## src/rtl/alu_regfile_wb.sv

```systemverilog
// ---------------------------------------------------------------------------
// alu_regfile_wb
//   Architectural register file and write-back stage around the ALU of the
//   single-cycle CPU. Two combinational read ports feed the ALU operands; the
//   ALU result is committed to the destination register on the next rising
//   edge. A registered copy of the ALU flag is kept for the branch logic, and
//   a sticky tracker records write-back attempts with an illegal opcode.
//
//   Ports
//     clk, rst             clock; asynchronous active-high reset
//     rs1_addr, rs2_addr   read addresses
//     rs1_data, rs2_data   read data (combinational, no write bypass)
//     wr_en, rd_addr       write-back enable and destination register
//     alu_opcode           opcode presented to the ALU this cycle
//     alu_result           value to commit
//     alu_flag             ALU flag output
//     clr_illegal          synchronous clear of illegal_op
//     flag_q               registered ALU flag
//     illegal_op           sticky illegal write-back indicator (tracker state)
// ---------------------------------------------------------------------------
module alu_regfile_wb #(
    parameter int WIDTH  = 32,
    parameter int DEPTH  = 32,
    parameter int ADDR_W = 5
) (
    input  logic              clk,
    input  logic              rst,
    input  logic [ADDR_W-1:0] rs1_addr,
    input  logic [ADDR_W-1:0] rs2_addr,
    output logic [WIDTH-1:0]  rs1_data,
    output logic [WIDTH-1:0]  rs2_data,
    input  logic              wr_en,
    input  logic [ADDR_W-1:0] rd_addr,
    input  logic [4:0]        alu_opcode,
    input  logic [WIDTH-1:0]  alu_result,
    input  logic              alu_flag,
    input  logic              clr_illegal,
    output logic              flag_q,
    output logic              illegal_op
);

    localparam logic [4:0] OP_MAX = 5'b01110;

    // Illegal-op tracker. illegal_op is the direct decode of this state, so
    // the state is observable at the port without an extra debug output.
    typedef enum logic {
        CLEAN = 1'b0,
        WRAP  = 1'b1
    } ill_state_t;

    ill_state_t state, state_next;

    logic [WIDTH-1:0] regs [DEPTH];

    logic legal;
    logic commit;
    logic flag_op;
    logic flag_upd;

    assign legal  = (alu_opcode <= OP_MAX);
    // alu_result is only sampled when commit is set, so the ALU's hi-Z
    // default result never reaches the array.
    assign commit = wr_en & legal & (rd_addr != '0);

    // Only these opcodes drive alu_flag; other opcodes leave it undefined.
    assign flag_op  = (alu_opcode == 5'b00000) | (alu_opcode == 5'b01000) |
                      (alu_opcode == 5'b01011) | (alu_opcode == 5'b01100);
    assign flag_upd = wr_en & flag_op;

    // Reads deliberately have no write bypass: bypassing would close the
    // combinational loop rs -> ALU -> result -> rs.
    assign rs1_data = (rs1_addr == '0) ? '0 : regs[rs1_addr];
    assign rs2_data = (rs2_addr == '0) ? '0 : regs[rs2_addr];

    always_ff @(posedge clk or posedge rst) begin
        if (rst) begin
            for (int i = 0; i < DEPTH; i++) begin
                regs[i] <= '0;
            end
            flag_q <= 1'b0;
        end else begin
            if (commit) begin
                regs[rd_addr] <= alu_result;
            end
            if (flag_upd) begin
                flag_q <= alu_flag;
            end
        end
    end

    always_ff @(posedge clk or posedge rst) begin
        if (rst) begin
            state <= CLEAN;
        end else begin
            state <= state_next;
        end
    end

    // A new illegal write on the same edge as clr_illegal keeps WRAP.
    always_comb begin
        state_next = state;
        illegal_op = (state == WRAP);
        case (state)
            CLEAN: if (wr_en && !legal) state_next = WRAP;
            WRAP:  if (!(wr_en && !legal) && clr_illegal) state_next = CLEAN;
            default: state_next = CLEAN;
        endcase
    end

endmodule

```

## config.mk

```make
export PLATFORM = asap7
export DESIGN_NAME = alu_regfile_wb
export DESIGN_NICKNAME = d
export VERILOG_FILES = /design/src/rtl/alu_regfile_wb.sv
export SDC_FILE = /design/constraint.sdc
export NUM_CORES = 2
export LEC_CHECK = 0
export ABC_CLOCK_PERIOD_IN_PS = 15870
export BUFFER_PORTS_ARGS = -buffer_cell BUFx2_ASAP7_75t_R
export CAP_MARGIN = 20
export CORE_AREA = 1.5 1.5 41.1 80.8
export CORNER = WC
export CTS_BUF_LIST = BUFx16f_ASAP7_75t_R
export CTS_CLUSTER_DIAMETER = 5
export CTS_CLUSTER_SIZE = 30
export DETAILED_ROUTE_END_ITERATION = 6
export DIE_AREA = 0 0 42.6 82.3
export PLACE_DENSITY = 0.52
export SETUP_SLACK_MARGIN = 30.0
export SLEW_MARGIN = 25
export SYNTH_ARGS = -nofsm -noshare
export SYNTH_HDL_FRONTEND = slang
export SYNTH_SLANG_ARGS = --single-unit
```

## constraint.sdc

```tcl
# times in ps, capacitances in fF
create_clock -name clk -period 15870 [get_ports clk]
set_input_delay 1587 -clock clk [delete_from_list [all_inputs] [get_ports clk]]
set_output_delay 1587 -clock clk [all_outputs]
set_load 10 [all_outputs]
```

==> flow_metrics.env <==
export IMPL_status="complete, no violations"
export IMPL_placedCellCount=8172
export IMPL_peakVddDrop_mv=0.103
export IMPL_first_pass_iters=6
export IMPL_power_frac_seq_pct=37.8
export IMPL_cts_root_buffer_cell="BUFx16f"
export IMPL_timing_final_ws_setup_ps=11745
export IMPL_slew_headroom_pct=19.4
export IMPL_wl_m4_um=3280
export IMPL_hold_class="reg -> reg"
export IMPL_period_share_pct=26.0
export IMPL_grt_pass1_wl_um=44200
export IMPL_p_switching_w=0.0000604
export IMPL_cts_hold_fix_buffers=0
export IMPL_wl_m3_um=17300
export IMPL_synth_cells=6854
export IMPL_reg2reg_slack_ps=15647
export IMPL_die_y_um=82.3
export IMPL_clk_latency_ps=139
export IMPL_area_growth_pct=10.5
export IMPL_worstSetupEndpointType="output port"
export IMPL_internal_power_w=0.000127
export IMPL_cts_setup_buffers=0
export IMPL_mostFrequentLayoutCell="NAND2x1"
export IMPL_gp_congestion=0.575
export IMPL_worstSetupStartpointType="input pin"
export IMPL_post_place_ws_ps=11750
export IMPL_wl_m2_um=11000
export IMPL_final_area_um2=1030
export IMPL_cp_arrival_ps=2538
export IMPL_layout_min_cycle_time_ps=4125
export IMPL_overflow=0
export IMPL_max_freq_mhz=242
export IMPL_nNetsFinal=7638
export IMPL_switching_share_pct=30.5
export IMPL_combPwrFrac_pct=25.9
export IMPL_initial_utilization_pct=29.8
export IMPL_ios=123
export IMPL_post_cts_resized=0
export IMPL_antenna_left=0
export IMPL_cts_made_buffers=108
export IMPL_multiInputGateArea_um2=480
export IMPL_p_leak_nw=10200
export IMPL_routedWlPerCell_um=3.86
export IMPL_most_common_layout_cells="1647 x NAND2x1, 1201 x OA21x2, 994 x DFFASRHQNx1, 994 x TIEHIx1, 660 x OA211x2"
export IMPL_synth_seq_cells=994
export IMPL_cts_sinks=994
export IMPL_drv_slew=0
export IMPL_nFillCells=14400
export IMPL_p_clk_share_pct=36.3
export IMPL_path_clk_slew_ps=17
export IMPL_rows=293
export IMPL_synthesis_area_um2=934
export IMPL_groute_usage_overall_pct=10.7
export IMPL_yosysWarningCount=1
export IMPL_hpwl_um=19400
export IMPL_max_cap_viol_count=0
export IMPL_drt_wl_total_um=32400
export IMPL_setup_viol=0
export IMPL_drt_iter0_markers=1828
export IMPL_ctsLongestPathBuffers=3
export IMPL_ys_seq_area_share_pct=40.3
export IMPL_htree_levels=3
export IMPL_grt_max_degree=90
export IMPL_critPathRequiredTime_ps=14283
export IMPL_grt_pass1_vias=61100
export IMPL_remaining_drc_errors=0
export IMPL_ff_latch_area_um2=377
export IMPL_crit_fanout=71
export IMPL_power_density_nw_per_um2=191
export IMPL_finalClockSkew_ps=0
export IMPL_via_per_inst=8.66
export IMPL_worst_slew_pin_slew_ps=258
export IMPL_rsz0062_at_grt="false"
export IMPL_yosys_cell_types_count=31
export IMPL_drive_gt1_share_pct=35.3
export IMPL_antenna_cells=0
export IMPL_cts_tree="done"
export IMPL_placed_cell_area_um2=971
export IMPL_instances_no_fill=8405
export IMPL_core_area_um2=3130
export IMPL_syn_area_per_cell_um2=0.136
export IMPL_design_power_total_w=0.000198
export IMPL_io_buffers=122
export IMPL_die_w_um=42.6
export IMPL_vias=72800
export IMPL_worstSetupPathType="in -> out"
export IMPL_tns_ps=0
export IMPL_hold_viol_final=0
export IMPL_fp_dieArea_um2=3510
[worst paths after layout]
check,endpoint,start,cells past startpoint
max,rs2_data[22],rs2_addr[0],12
min,regs[164]$_DFFE_PP0P_,regs[164]$_DFFE_PP0P_,2
max reg2reg,regs[525]$_DFFE_PP0P_,regs[525]$_DFFE_PP0P_,2
min reg2reg,regs[164]$_DFFE_PP0P_,regs[164]$_DFFE_PP0P_,2
max in group asynchronous,regs[8]$_DFFE_PP0P_,rst,7
min in group asynchronous,regs[311]$_DFFE_PP0P_,rst,2
[stage by stage]
stage               utilization [%]  hold slack, ps
floorplan                         -            99.5
global placement               30.9             102
detailed placement             31.0             102
CTS                            32.7             103
global route                   33.0             104
finish                         33.0             103
[state kept, by name, summed over array words and instances, names as in the netlist]
signal      count
regs          992
flag_q          1
illegal_op      1
[logic make-up (layout without fill, tap and decap cells)]
logic type	after synthesis	in the layout	synth area share [%]
buffers and inverters	1177	1002	8.26
DFF	994	994	40.3
other	1	994	0.00468
and+or+nand+nor	2232	2232	21.1
AOI/OAI and AO/OA	2450	2450	30.3
[synth_stat cells]
cell / instances / area, um2
AND4x2: 1 / 0.117
AOI22x1: 7 / 1.02
AND3x1: 54 / 4.72
OA211x2: 660 / 77.0
AND4x1: 5 / 0.510
BUFx3: 155 / 13.6
OA21x2: 1201 / 123
OAI21x1: 18 / 2.10
BUFx4f: 13 / 1.52
INVx1: 464 / 20.3
DFFASRHQNx1: 994 / 377
OR5x1: 7 / 0.816
NAND2x1: 1647 / 144
AO33x2: 10 / 1.46
AND2x2: 105 / 9.19
AO221x1: 116 / 16.9
TIEHIx1: 1 / 0.0437
BUFx6f: 13 / 1.90
NOR2x1: 168 / 14.7
INVx2: 3 / 0.175
AO21x1: 252 / 22.0
OR4x1: 115 / 11.7
NAND2x2: 1 / 0.146
BUFx12f: 6 / 1.57
OR3x1: 57 / 4.99
OR2x2: 72 / 6.30
AO31x2: 55 / 12.8
AOI211x1: 64 / 11.2
BUFx2: 523 / 38.1
AOI21x1: 1 / 0.117
OA221x2: 66 / 15.4
[final cells by class]
type | instances | area share, %
Multi-Input combinational cell | 4682 | 46.5
Sequential cell | 994 | 36.5
Tie cell | 994 | 4.21
Timing Repair Buffer | 334 | 3.62
Clock buffer | 109 | 3.39
Tap cell | 733 | 2.07
Inverter | 467 | 2.03
Clock inverter | 92 | 1.66
[metal layers]
metal | vias to the layer above | share of wire [%] | track usage (%)
M2 | 43500 | 34 | 22.8
M7 | - | 0 | 0
M5 | 0 | 2.7 | 2.11
M1 | 23900 | - | -
M3 | 4886 | 53 | 24.2
M6 | 0 | 0 | 0
M4 | 510 | 10 | 2.43
[power by group through the flow]
stage	Clock [W]	Combinational (W)	Sequential, W
after global routing	0.0000744	0.0000530	0.0000752
after floorplan	0	0.0000449	0.0000800
after detailed placement	0	0.0000499	0.0000756
final	0.0000717	0.0000512	0.0000747
after CTS	0.0000724	0.0000501	0.0000747
after global placement	0	0.0000496	0.0000756
[critical path, stage by stage]
cell     delay (ps)
BUFx8            68
BUFx5           115
BUFx6f           68
BUFx16f          47
BUFx5           109
BUFx3           142
NAND2x1          29
OA211x2          63
OA21x2           39
OR4x1            59
AO31x2           40
BUFx2            58
(Power assumes the default switching activity.)
